<file path="src/rtl/packetizer_row.sv">
// packetizer_row: gathers three FILTER_WIDTH elements of one row, stamps the
// row with its type, timestep and row index, and offers it downstream as a
// single packet. Accepting and sending alternate and never overlap.
//
// Packet layout (3*FILTER_WIDTH+4 bits):
//   [0]    timestep
//   [1]    ifmapb_filter (1 = filter row, 0 = ifmap row)
//   [3:2]  filter_row (row index within the current frame)
//   [4+k*FILTER_WIDTH +: FILTER_WIDTH]  element k, k = 0..2
//
// Optional feature: define PKTZ_AUTO_TS_EN to take the timestep from an
// internal bit that toggles on every frame_done. When it is not defined, the
// timestep is in_ts sampled with element 0.
//
// NUM_ROWS must be in 1..4 because the filter_row field is two bits wide.

module packetizer_row #(
  parameter int FILTER_WIDTH = 8,
  parameter int NUM_ROWS     = 3
) (
  input  logic                      clk,
  input  logic                      rst,
  input  logic                      in_valid,
  output logic                      in_ready,
  input  logic [FILTER_WIDTH-1:0]   in_data,
  input  logic                      in_is_filter,
  input  logic                      in_ts,
  output logic                      out_valid,
  input  logic                      out_ready,
  output logic [3*FILTER_WIDTH+3:0] out_packet,
  output logic                      frame_done
);

  localparam logic [1:0] ROW_LAST = 2'(NUM_ROWS - 1);

  typedef enum logic {COLLECT, SEND} state_t;

  state_t                    r_state;
  logic [1:0]                r_elem;        // next element slot, 0..2
  logic [1:0]                r_row;         // row index within the frame
  logic                      r_frame_type;  // type of the frame in progress
  logic [3*FILTER_WIDTH+3:0] r_packet;

  logic w_handshake;
  logic w_last_row;
  logic w_type_change;
  logic w_ts;

`ifdef PKTZ_AUTO_TS_EN
  logic r_ts;  // internal timestep, flips once per completed frame
  assign w_ts = r_ts;
`else
  assign w_ts = in_ts;
`endif

  assign w_handshake   = (r_state == SEND) && out_ready;
  assign w_last_row    = (r_row == ROW_LAST);
  // A row of the other type arriving mid-frame abandons that frame.
  assign w_type_change = (r_row != 2'd0) && (in_is_filter != r_frame_type);

  // NOTE: rst is gated into these combinational outputs so that in_ready and
  // frame_done are low during the reset cycle itself, not only one cycle later.
  assign in_ready   = (r_state == COLLECT) && !rst;
  assign out_valid  = (r_state == SEND);
  assign frame_done = w_handshake && w_last_row && !rst;
  assign out_packet = r_packet;

  // Row assembly, packet handshake and frame bookkeeping.
  // NOTE: every state register here uses non-blocking assignment so that all
  // right-hand sides see the values from before this clock edge.
  always_ff @(posedge clk) begin
    if (rst) begin
      // NOTE: the packet register is reset as well, so out_packet reads 0
      // after reset rather than holding a stale row.
      r_state      <= COLLECT;
      r_elem       <= 2'd0;
      r_row        <= 2'd0;
      r_frame_type <= 1'b0;
      r_packet     <= '0;
`ifdef PKTZ_AUTO_TS_EN
      r_ts         <= 1'b0;
`endif
    end else begin
      case (r_state)
        COLLECT: begin
          if (in_valid) begin
            for (int k = 0; k < 3; k++) begin
              if (r_elem == 2'(k)) begin
                r_packet[4+k*FILTER_WIDTH +: FILTER_WIDTH] <= in_data;
              end
            end
            if (r_elem == 2'd0) begin
              r_packet[0]   <= w_ts;
              r_packet[1]   <= in_is_filter;
              r_packet[3:2] <= w_type_change ? 2'd0 : r_row;
              r_frame_type  <= in_is_filter;
              if (w_type_change) begin
                r_row <= 2'd0;
              end
            end
            if (r_elem == 2'd2) begin
              r_elem  <= 2'd0;
              r_state <= SEND;
            end else begin
              r_elem <= r_elem + 2'd1;
            end
          end
        end
        SEND: begin
          if (out_ready) begin
            r_state <= COLLECT;
            r_row   <= w_last_row ? 2'd0 : r_row + 2'd1;
`ifdef PKTZ_AUTO_TS_EN
            if (w_last_row) begin
              r_ts <= ~r_ts;
            end
`endif
          end
        end
        default: r_state <= COLLECT;
      endcase
    end
  end

endmodule

</file>
<file path="config.mk">
export PLATFORM = ihp-sg13g2
export DESIGN_NAME = packetizer_row
export DESIGN_NICKNAME = d
export VERILOG_FILES = /design/src/rtl/packetizer_row.sv
export SDC_FILE = /design/constraint.sdc
export NUM_CORES = 1
export LEC_CHECK = 0
export BUFFER_PORTS_ARGS = -buffer_cell sg13g2_buf_4
export CAP_MARGIN = 20
export CORE_MARGIN = 25
export CORE_UTILIZATION = 49
export CTS_BUF_LIST = sg13g2_buf_4 sg13g2_buf_8
export DETAILED_ROUTE_END_ITERATION = 10
export GPL_TIMING_DRIVEN = 1
export PLACE_DENSITY_LB_ADDON = 0.05
export SYNTH_ARGS = -nofsm -noshare
export SYNTH_HDL_FRONTEND = slang
export SYNTH_SLANG_ARGS = --single-unit
</file>
<file path="constraint.sdc">
create_clock -name clk -period 0.8 [get_ports clk]
set_clock_uncertainty 0.05 [all_clocks]
set_input_delay 0.16 -clock clk [delete_from_list [all_inputs] [get_ports clk]]
set_output_delay 0.16 -clock clk [all_outputs]
set_load 0.02 [all_outputs]
</file>
; Word level (Yosys, flattened, before mapping)
; Cells that the tools add are included.
[word_totals]
ff_bits = 34
input_bits = 14
out_inout_bits = 31
[op_classes]
addsub = 2
n_eq_ne = 7
n_mux = 11
bitwise = 1
n_reduce_logical = 13
[ops]
columns = cell, n
row1 = $mux 2, 6
row2 = $reduce_and 3->1, 4
row3 = $logic_and 1x1->1, 5
row4 = $add 2x1->2 const B, 2
row5 = $eq 2x2->1 const B, 2
row6 = $ne 2x2->1 const B, 2
row7 = $pmux 2 s2, 1
row8 = $mux 1, 3
row9 = $eq 2x1->1 const B, 1
row10 = $logic_not 2->1, 1
row11 = $ne 2x1->1 const B, 1
row12 = $pmux 1 s2, 1
row13 = $reduce_and 2->1, 1
row14 = $reduce_bool 2->1, 1
row15 = $logic_not 1->1, 1
row16 = $ne 1x1->1, 1
row17 = $not 1->1, 1

; Depth between registers and ports, before layout
; Gate-level depths: netlist of the first run.
[depth]
word_depth = 6
mapped_depth = 6
depth_no_buf = 3

; Least setup slack after synthesis of the first run
; Ideal clock, no wire load.
[synth_path]
kind = flip-flop to flip-flop
startpoint = register r_state, in the netlist out_valid
endpoint = register r_packet[3], in the netlist out_packet[3]
setup_ps = 124
arrival_ps = 705
required_ps = 626
path_slack_ps = -79
path_stages_with_launch = 7
n_path_buf = 3
period_less_slack_ps = 879
path_cell_list = dfrbpq_1 -> buf_8 -> nor2b_2 -> buf_8 -> buf_16 -> nand4_1 -> a21oi_1
[synth_between]
elab_chain_len = 2
[synth_lines]
columns = element, line_no
row1 = from (decl), 38  ; state_t r_state;
row2 = from (signal assigned), 75  ; r_state <= COLLECT;
row3 = from (signal assigned), 103  ; r_state <= SEND;
row4 = from (signal assigned), 111  ; r_state <= COLLECT;
row5 = $not 1->1 (no source line), -
row6 = $reduce_and 3->1 (no source line), -
row7 = "to (signal, indexed assignment)", 89  ; r_packet[4+k*FILTER_WIDTH +: FILTER_WIDTH] <= in_data;
row8 = to (signal assigned), 95  ; r_packet[3:2] <= w_type_change ? 2'd0 : r_row;
row9 = to (decl), 42  ; logic [3*FILTER_WIDTH+3:0] r_packet;
; Every way passes these cells.
; A chain may end at the register's enable or synchronous reset.

; Final worst setup path of the first run
[layout_path]
startpoint = register r_state, in the netlist out_valid
endpoint = output port frame_done
[layout_between]
elab_chain_len = 3
[layout_lines]
columns = element, line_no
row1 = $logic_and 1x1->1, 56  ; assign w_handshake = (r_state == SEND) && out_ready;
row2 = $logic_and 1x1->1 (2 in series), 65  ; assign frame_done = w_handshake && w_last_row && !rst;
row3 = to (decl), 31  ; output logic frame_done
; Every way passes these cells.

==> results of run 1 <==
worst max-delay path, delay by kind of cell, from the launching register on:
family | cells | cell delay (ns)
and+or+nand+nor | 2 | 0.13
DFF | 1 | 0.21
buffers and inverters | 2 | 0.20
worst max path at each step:
stage,from,endpoint,cells after the start
floorplan,out_valid,out_packet[3],6
global placement,in_valid,out_packet[9],5
detailed placement,in_valid,out_packet[11],6
CTS,out_valid,frame_done,4
global route,out_valid,frame_done,4
finish,out_valid,frame_done,4
kinds of logic (layout without fill, tap and decap cells):
group                     after synthesis  count (layout)
xor gates and xnor gates                2               2
buffers and inverters                  19             115
DFF                                    33              33
and+or+nand+nor                        52              52
AOI/OAI and AO/OA                      61              61
other                                   1              33
registers in the layout, summed over array words and instances, names as in the netlist:
| name | cells |
|---|---|
| out_packet | 28 |
| r_elem | 2 |
| r_row | 2 |
| out_valid | 1 |
per-stage QoR:
| step | util | setup TNS (ns) | hold slack [ns] | instances |
|---|---|---|---|---|
| global placement | 0.6883 | -1.871 | 0.2383 | 264 |
| global route | 0.8012 | -5.253 | 0.05349 | 296 |
| floorplan | - | -0.7577 | 0.2144 | 200 |
| detailed placement | 0.6883 | -2.909 | 0.2472 | 264 |
| finish | 0.8012 | -3.588 | 0.06765 | 296 |
| CTS | 0.7899 | -3.018 | 0.06449 | 294 |
cell usage after synthesis:
master and count:
nand2b_1 3, nor2b_2 3, a21oi_1 30, buf_4 5
or3_1 2, tiehi 1, nor3_1 1, buf_1 3
buf_8 7, a221oi_1 2, nor4_1 4, o21ai_1 28
nand2b_2 2, dfrbpq_1 33, a22oi_1 1, nor2_2 1
xnor2_1 1, xor2_1 1, or2_1 1, nand2_1 5
inv_1 3, nor2_1 2, nand4_1 2, nand3_1 26
buf_16 1
area by class of cell:
class | instances | area, um^2 | area share
Sequential cell | 33 | 1626 | 0.3430
Tie cell | 33 | 239.5 | 0.05054
Inverter | 3 | 16.33 | 0.003446
Timing Repair Buffer | 96 | 1537 | 0.3243
Multi-Input combinational cell | 115 | 1152 | 0.2431
Clock inverter | 7 | 38.10 | 0.008040
Clock buffer | 9 | 130.6 | 0.02757
cell usage in the layout (no fill, tap or decap), types with 4 or more instances in the layout:
master,instances
a21oi_1,27
o21ai_1,28
buf_1,16
dfrbpq_2,5
buf_4,54
dfrbpq_1,28
buf_8,21
buf_2,10
nand3_1,26
nand2_2,5
buf_16,4
tiehi,33
inv_1,10
power by group:
group,switching [W],total [W],internal [W]
clock network,0.000418,0.000856,0.000438
logic,0.000262,0.000569,0.000307
registers,0.0000292,0.00234,0.00231
per-layer routing:
layer	global-route usage	vias up
Metal1	-	850
Metal2	0.1797	741
Metal3	0.09045	62
Metal4	0	0
Metal5	0	-
repair_timing:
item	4_1_cts	5_1_grt
pin swaps	63	29
endpoints found under the hold margin	0	0
endpoints found under the setup margin	35	36
resized for setup	36	15
setup buffers	14	6
cloned	0	0
==> results.md, run 1 <==
- Run status: finished with violations
- Failing checks: negative setup slack
- Clk pin slew, worst setup/hold paths: 0.04 ns
- CP arrival: 0.76 ns
- Row count: 20
- Largest net degree at the start of global routing: 9
- DP Worst Slack: -0.1609 ns
- GP Congestion: 0.4712
- HPWL after detailed placement: about 5600 um
- Worst Hold Class: in -> reg
- Worst reg2reg path depth: 5
- Vias in the first global route: roughly 1,700
- YS warnings: 1
- Area Overhead vs Synth: 55.85%
- XOR/XNOR share of the synthesized area: 0.009547
- Vias per inst: between 5 and 6
- Largest family of logic cells by synthesized area: compound AO/OA/AOI/OAI gates
- Clock buffer count from CTS: 9
- Max Root-Sink Buffers: 2
- Hold endpoint: out_packet[0]
- CP startpoint kind: flip-flop
- Worst path max stage delay: approximately 0.21 ns
- Antenna diode count: 0
- Core area: between 0.005 and 0.006 mm^2
- Hold path startpoint: in_ts
- R2r setup slk: -0.16 ns
- Worst path cell trace: buf_8 > nand2_2 > nor3_2 > buf_4
- Syn Inst Count: 168
- Highest metal used: Metal4
- Min setup slack post-route: -0.1707 ns
- CTS Sinks: 33
- Ranking of synthesized cells by area: dfrbpq_1, a21oi_1, o21ai_1
- Power density over the cells: slightly below 800 mW/mm^2
- Routed wire length: between 7000 and 8000 um
- Total GRT Usage: 0.06486
- Initial DRC count: around 130
- Final Power: ~0.0038 W
- ANT nets after route: 0
- Hold Vio Cnt, Final: 0
- Mux cell area share after synthesis: 0
- FF+latch count, synth: 33
- Clk Latency, worst-skew pair: ~0.22 ns
- Reg2Reg Capture Point: out_packet[5]
- R2r startpoint: out_valid
- CP Capture Type: output port
- Metal2 Wirelength: 4313 um
- Count of unique library cells instantiated by Yosys: 25
- Max Cap Viol: 0
- Nets: 305
- Max-fanout violation count: 0
- Simple-gate share of the synthesized area: 0.1647
- Initial antenna violation count: 0
- Vias: roughly 1,700
- Syn Area/Cell: ~18 um^2
- Top Ports: 45
- WL per Instance: between 20 and 30 um
- Hold buffers post-CTS: 0
- Crit path time final: roughly 0.97 ns
- Metal4 wire len: about 350 um
- F_max: ~1.0 GHz
- Synthesized cell area: 0.003041 mm^2
- Compound-cell area share of the yosys netlist: 0.1861
- RSZ-0062 raised after global routing: true
- CTS tree: built
- Post-DP Area: approximately 0.0041 mm^2
- Post-synth top area share: 0.5316
- Slowest cell on crit path: dfrbpq_2
- DRT Pass-1 Iters: 4
- Layout cell share with drive strength beyond 1: 0.3750
- Grt total ovfl: 0
- Hold Path Depth: 3
- Fin area: approximately 0.0047 mm^2
- Metal3 routed WL: about 3000 um
- Least-Margin Pin Slew: 0.1419 ns
- Final setup fails: 36
- Setup CP Type: reg -> out
- Residual DRC: 0
- First-pass GRT wire length: ~11,000 um
- Sequential fraction of the synthesis area: 0.5316
- Worst slew margin: 0.9434
- Worst vdd ir: 5902 uV
- Die Y: around 130 um
- Leak: ~120 nW
- Slew Viols, Final: 0
- Port buffer count: 44
- H-tree levels: 3
- CTS root buffer: buf_4
- Cell taking the most area after synthesis: dfrbpq_1
- Critical Path RT: slightly below 0.6 ns
- Filler cells: 221
- Tap Cells: 0
- Die X: approximately 130 um
- DIE AREA: between 0.015 and 0.02 mm^2
- Crit path max fanout: 4
- Initial Util: 0.5141
- Final worst path period share: 1.213
Power figures use the tool's default switching activity.
==> run 2, diff against run 1 <==
--- a/config.mk
+++ b/config.mk
@@ -7,10 +7,11 @@
 export LEC_CHECK = 0
 export BUFFER_PORTS_ARGS = -buffer_cell sg13g2_buf_4
 export CAP_MARGIN = 20
-export CORE_MARGIN = 25
+export CORE_MARGIN = 24
 export CORE_UTILIZATION = 49
 export CTS_BUF_LIST = sg13g2_buf_4 sg13g2_buf_8
 export DETAILED_ROUTE_END_ITERATION = 10
+export GPL_ROUTABILITY_DRIVEN = 0
 export GPL_TIMING_DRIVEN = 1
 export PLACE_DENSITY_LB_ADDON = 0.05
 export SYNTH_ARGS = -nofsm -noshare
==> results.md, run 2 (synthesis results as in run 1) <==
- Core area: about 0.0060 mm^2
- Setup CP Type: reg -> reg
- CTS root buffer: buf_4
- Max Root-Sink Buffers: 2
- Worst slew margin: 0.9155
- Power density over the cells: between 800 and 900 mW/mm^2
- Hold buffers post-CTS: 0
- Worst path bufs/invs: 2
- Final setup fails: 35
- Vias in the first global route: 1,648
- Die X: ~130 um
- Multi-input gate area: 0.001121 mm^2
- Initial antenna violation count: 0
- Max-fanout violation count: 0
- Nets: just over 300
- Worst path max stage delay: around 0.2 ns
- Worst path cell trace: buf_8 > nand2b_2 > buf_8 > o21ai_1 > a21oi_1
- Crit path max fanout: 8
- Filler cells: between 200 and 300
- Antenna diode count: 0
- Utilization after layout: 0.7460
- Run status: finished with violations
- Leak: between 100 and 150 nW
- First-pass GRT wire length: between 10,000 and 15,000 um
- Grt total ovfl: 0
- CP top delay family: compound AO/OA/AOI/OAI gates
- Clock buffer count from CTS: 9
- CP Capture Type: flip-flop
- Max reg flops: 28
- Slew Viols, Final: 0
- Worst vdd ir: 6922 uV
- H-tree levels: 3
- Initial Util: 0.5110
- DIE AREA: around 0.016 mm^2
- R2r startpoint: out_valid
- Failing checks: negative setup slack
- Clk pin slew, worst setup/hold paths: 0.04 ns
- F_max: between 1 and 1.5 GHz
- Top Ports: 45
- Final Power: 0.003693 W
- CP startpoint kind: flip-flop
- Residual DRC: 0
- Die Y: 126.8 um
- Routed wire length: around 7000 um
- Total GRT Usage: 0.06004
- Hold Vio Cnt, Final: 0
- Final worst path period share: 1.203
- WL per Instance: about 24 um
- Largest net degree at the start of global routing: 9
- DRT Pass-1 Iters: 4
- FF/Latch Area: between 0.0015 and 0.002 mm^2
- Slowest cell on crit path: dfrbpq_2
- Max Cap Viol: 0
- Most Frequent Cell on Critical Path: buf_8
- Commonest cells after routing, fill and taps aside: buf_4, tiehi, a21oi_1
- RSZ-0062 raised after global routing: true
- Min setup slack post-route: -0.1623 ns
- Initial DRC count: 84
- Vias per inst: 5.594
- Hold path startpoint: rst
- CTS tree: built
- Tap Cells: 0
- Worst Hold Class: in -> reg
- Layout cell share with drive strength beyond 1: 0.3140
- Commonest non-fill, non-tap cell in the layout: buf_4
- HPWL after detailed placement: between 5000 and 6000 um
- Port buffer count: 44
- ANT nets after route: 0
- CTS Sinks: 33
- Critical Path RT: around 0.85 ns
- Crit path time final: a little under 1 ns
- Row count: 20
- Clk Latency, worst-skew pair: 0.22 ns
- Vias: between 1,500 and 2,000
- CP Launch Point: out_valid
- Least-Margin Pin Slew: ~0.21 ns
- Area Overhead vs Synth: 46.00%
- CP arrival: between 1 and 1.5 ns
run 2: changes by cell type in the layout (fill, tap and decap cells not counted):
| cell | change |
|---|---|
| buf_1 | +9 |
| buf_8 | -8 |
| nand2_1 | +4 |
| nand2_2 | -4 |
| a21oi_1 | +3 |
| a21oi_2 | -3 |
| buf_16 | -3 |
| buf_2 | -1 |
run 2: cell type report:
type / count / area share
timing repair buffer: 93 / 0.2857
clock buffer: 9 / 0.02942
tie: 33 / 0.05394
multi-input combinational: 115 / 0.2526
clock inverter: 7 / 0.008582
inverter: 3 / 0.003678
sequential: 33 / 0.3662
run 2: worst register-to-register path, stage by stage (launching register included):
cell and delay, ns:
dfrbpq_2 0.20, buf_8 0.08, nand2b_2 0.17, buf_8 0.12, o21ai_1 0.12, a21oi_1 0.10
run 2: worst paths after layout:
check / end / slack, ns / cells past startpoint
max: out_packet[18] / -0.16 / 5
min: out_packet[25] / 0.04 / 2
max reg2reg: out_packet[18] / -0.16 / 5
min reg2reg: out_packet[25] / 0.26 / 2
run 2: repair_timing:
action | in CTS | in global routing
gates resized for setup | 20 | 3
setup buffers | 9 | 6
pin swaps | 27 | 6
setup endpoints to repair | 35 | 36
hold endpoints to repair | 0 | 0
run 2: stage by stage:
step           hold slack [ns]  setup WS [ns]  TNS (ns)  instances  instance area, um^2
6_report               0.04292        -0.1623    -4.299        293                 4440
5_1_grt                0.03405        -0.2043    -5.828        293                 4440
4_1_cts                0.03865        -0.1567    -3.982        287                 4355
3_5_place_dp            0.2488        -0.1494    -3.517        262                 3970
3_3_place_gp            0.2426        -0.1347    -2.853        262                 3970
2_1_floorplan           0.2144       -0.03420   -0.7577        200                 3282
run 2: metal layers:
metal	share of wire	global-route usage	vias to the layer above	routed length (um)
Metal2	0.54	0.1492	751	3781
Metal4	0.024	0	0	171
Metal1	-	-	841	-
Metal5	0	0	-	0
Metal3	0.44	0.09698	47	3094
run 2: report_power, final:
part	switching [W]	internal [W]	total (W)
clock	0.000439	0.000438	0.000878
sequential	0.0000291	0.00231	0.00234
combinational	0.000240	0.000239	0.000479
==> run 3, diff against run 2 <==
--- a/config.mk
+++ b/config.mk
@@ -5,10 +5,11 @@
 export SDC_FILE = /design/constraint.sdc
 export NUM_CORES = 1
 export LEC_CHECK = 0
+export ABC_AREA = 1
 export BUFFER_PORTS_ARGS = -buffer_cell sg13g2_buf_4
 export CAP_MARGIN = 20
 export CORE_MARGIN = 24
-export CORE_UTILIZATION = 49
+export CORE_UTILIZATION = 48
 export CTS_BUF_LIST = sg13g2_buf_4 sg13g2_buf_8
 export DETAILED_ROUTE_END_ITERATION = 10
 export GPL_ROUTABILITY_DRIVEN = 0
==> results.md, run 3 <==
- Largest net degree at the start of global routing: 9
- Top Ports: 45
- CP startpoint kind: flip-flop
- Nets: 291
- Port buffer count: between 40 and 50
- Final worst path period share: 1.259
- CTS Sinks: 33
- Row count: 19
- Max reg flops: 28
- Sequential fraction of the synthesis area: 0.5956
- Crit path time final: slightly above 1 ns
- Compound-cell area share of the yosys netlist: 0.2039
- Total GRT Usage: 0.05341
- H-tree levels: 3
- Power density over the cells: slightly below 900 mW/mm^2
- FF+latch count, synth: 33
- Setup CP Type: reg -> reg
- Utilization after layout: 0.7834
- Mux cell area share after synthesis: 0
- Post-DP Area: ~0.0038 mm^2
- Worst path cell trace: buf_1 > nor2_2 > nand2_2 > buf_8 > buf_1 > o21ai_1 > a21oi_2
- Synthesized cell area: between 0.002 and 0.003 mm^2
- Failing checks: negative setup slack
- Syn Area/Cell: around 16 um^2
- Worst Hold Class: in -> reg
- DIE AREA: 0.01518 mm^2
- Metal4 wire len: 98 um
- Commonest cells after routing, fill and taps aside: buf_4, inv_1, tiehi
- CTS tree: built
- Setup TNS: -4.485 ns
- XOR/XNOR share of the synthesized area: 0.005348
- Run status: finished with violations
- Grt total ovfl: 0
- YS warnings: 1
- Hold buffers post-CTS: 0
- Worst path max stage delay: 0.20 ns
- Count of unique library cells instantiated by Yosys: 19
- Count leader, synth: inv_1
- R2r setup slk: -0.21 ns
- Layout cell share with drive strength beyond 1: 0.3333
- Initial antenna violation count: 0
- Slowest cell on crit path: dfrbpq_2
- Commonest non-fill, non-tap cell in the layout: buf_4
- Ranking of synthesized cells by area: dfrbpq_1, a21oi_1, o21ai_1
- Filler cells: about 230
- Worst slew margin: 0.9436
- F_max: a little under 1 GHz
- Worst vdd ir: slightly below 8000 uV
- Antenna diode count: 0
- DRT Pass-1 Iters: 4
- Min setup slack post-route: -0.2072 ns
- Clk Latency, worst-skew pair: about 0.22 ns
- Die X: 123.2 um
- Critical Path RT: around 0.85 ns
- Max Root-Sink Buffers: 2
- Commonest cells post-synth: inv_1, a21oi_1, dfrbpq_1
- Prevailing post-synth register cell: dfrbpq_1
- Residual DRC: 0
- Tap Cells: 0
- Max-fanout violation count: 0
- Hold Vio Cnt, Final: 0
- WL per Instance: 19.90 um
- Vias in the first global route: about 1,400
- Core area: ~0.0054 mm^2
- Syn Inst Count: about 170
- First-pass GRT wire length: 8906 um
- Cell taking the most area after synthesis: dfrbpq_1
- CTS root buffer: buf_4
- Area Overhead vs Synth: 55.21%
- Leak: 108.7 nW
- Final setup fails: 36
- Initial Util: 0.5047
- CP arrival: between 1 and 1.5 ns
- RSZ-0062 raised after global routing: true
- Initial DRC count: 83
- Simple-gate share of the synthesized area: 0.07687
- Clk pin slew, worst setup/hold paths: approximately 0.040 ns
- Slew Viols, Final: 0
- HPWL after detailed placement: 4532 um
- Final Power: approximately 0.0037 W
- Metal2 Wirelength: approximately 3200 um
- Post-synth top area share: 0.5956
- Least-Margin Pin Slew: between 0.1 and 0.15 ns
- Vias per inst: between 4 and 5
- Die Y: around 120 um
- Clock buffer count from CTS: 9
- Routed wire length: approximately 5600 um
- Metal3 routed WL: around 2300 um
- CP Capture Type: flip-flop
- Max Cap Viol: 0
- Fin area: 0.004213 mm^2
- Vias: 1,382
- ANT nets after route: 0
- Largest family of logic cells by synthesized area: compound AO/OA/AOI/OAI gates
- Crit path max fanout: 8
- Most Frequent Cell on Critical Path: buf_1
## run 3: cell count changes in the layout (fill, tap and decap cells not counted), moves of 8 or more
cell / previous run / this run
nand2_1: 4 / 13
a21oi_2: 0 / 11
nand3_1: 26 / 3
a21oi_1: 30 / 22
buf_1: 25 / 13
inv_1: 10 / 40
## run 3: what timing repair did
item,in CTS,in global routing
pin swaps,11,10
endpoints found under the setup margin,35,37
gates cloned,0,0
setup buffers,5,5
gates resized for setup,30,13
## run 3: metal layers
layer / vias up / share of wire / track usage
Metal5: - / 0 / 0
Metal4: 0 / 0.017 / 0
Metal3: 26 / 0.42 / 0.08012
Metal2: 601 / 0.56 / 0.1408
Metal1: 755 / - / -
## run 3: worst paths after layout
check | start | end | depth (start not counted)
max reg2reg | out_valid | out_packet[1] | 7
min reg2reg | out_packet[24] | out_packet[24] | 2
min | rst | out_valid | 2
max | out_valid | out_packet[1] | 7
## run 3: per-stage QoR
stage | setup slack, ns | cells | hold slack (ns)
global route | -0.3015 | 282 | 0.03358
detailed placement | -0.1924 | 259 | 0.2301
floorplan | -0.06376 | 197 | 0.1627
CTS | -0.2037 | 279 | 0.04500
global placement | -0.1515 | 259 | 0.2286
finish | -0.2072 | 282 | 0.04930
## run 3: worst max-delay path: cells and delay by family, from the launching register on
family                 cells  cell delay, ns
AOI/OAI and AO/OA          2            0.18
buffers and inverters      3            0.26
DFF                        1            0.20
and+or+nand+nor            2            0.19
## run 3: cell type report
cell class,count,area [um^2],share of cell area
Sequential cell,33,1620,0.3846
Timing Repair Buffer,79,1132,0.2687
Multi-Input combinational cell,87,854.6,0.2028
Tie cell,33,239.5,0.05685
Inverter,34,197.8,0.04694
Clock buffer,9,130.6,0.03101
Clock inverter,7,38.10,0.009044
## run 3: cells by family after synthesis
kind of cell / Yosys count
compound gates: 61
buf+inv: 44
flops: 33
simple gates: 25
xor+xnor: 1
other cells: 1
## run 3: power by group
group	total (W)	internal, W	switching (W)
Sequential	0.00239	0.00236	0.0000385
Clock	0.000845	0.000438	0.000407
Combinational	0.000504	0.000256	0.000249
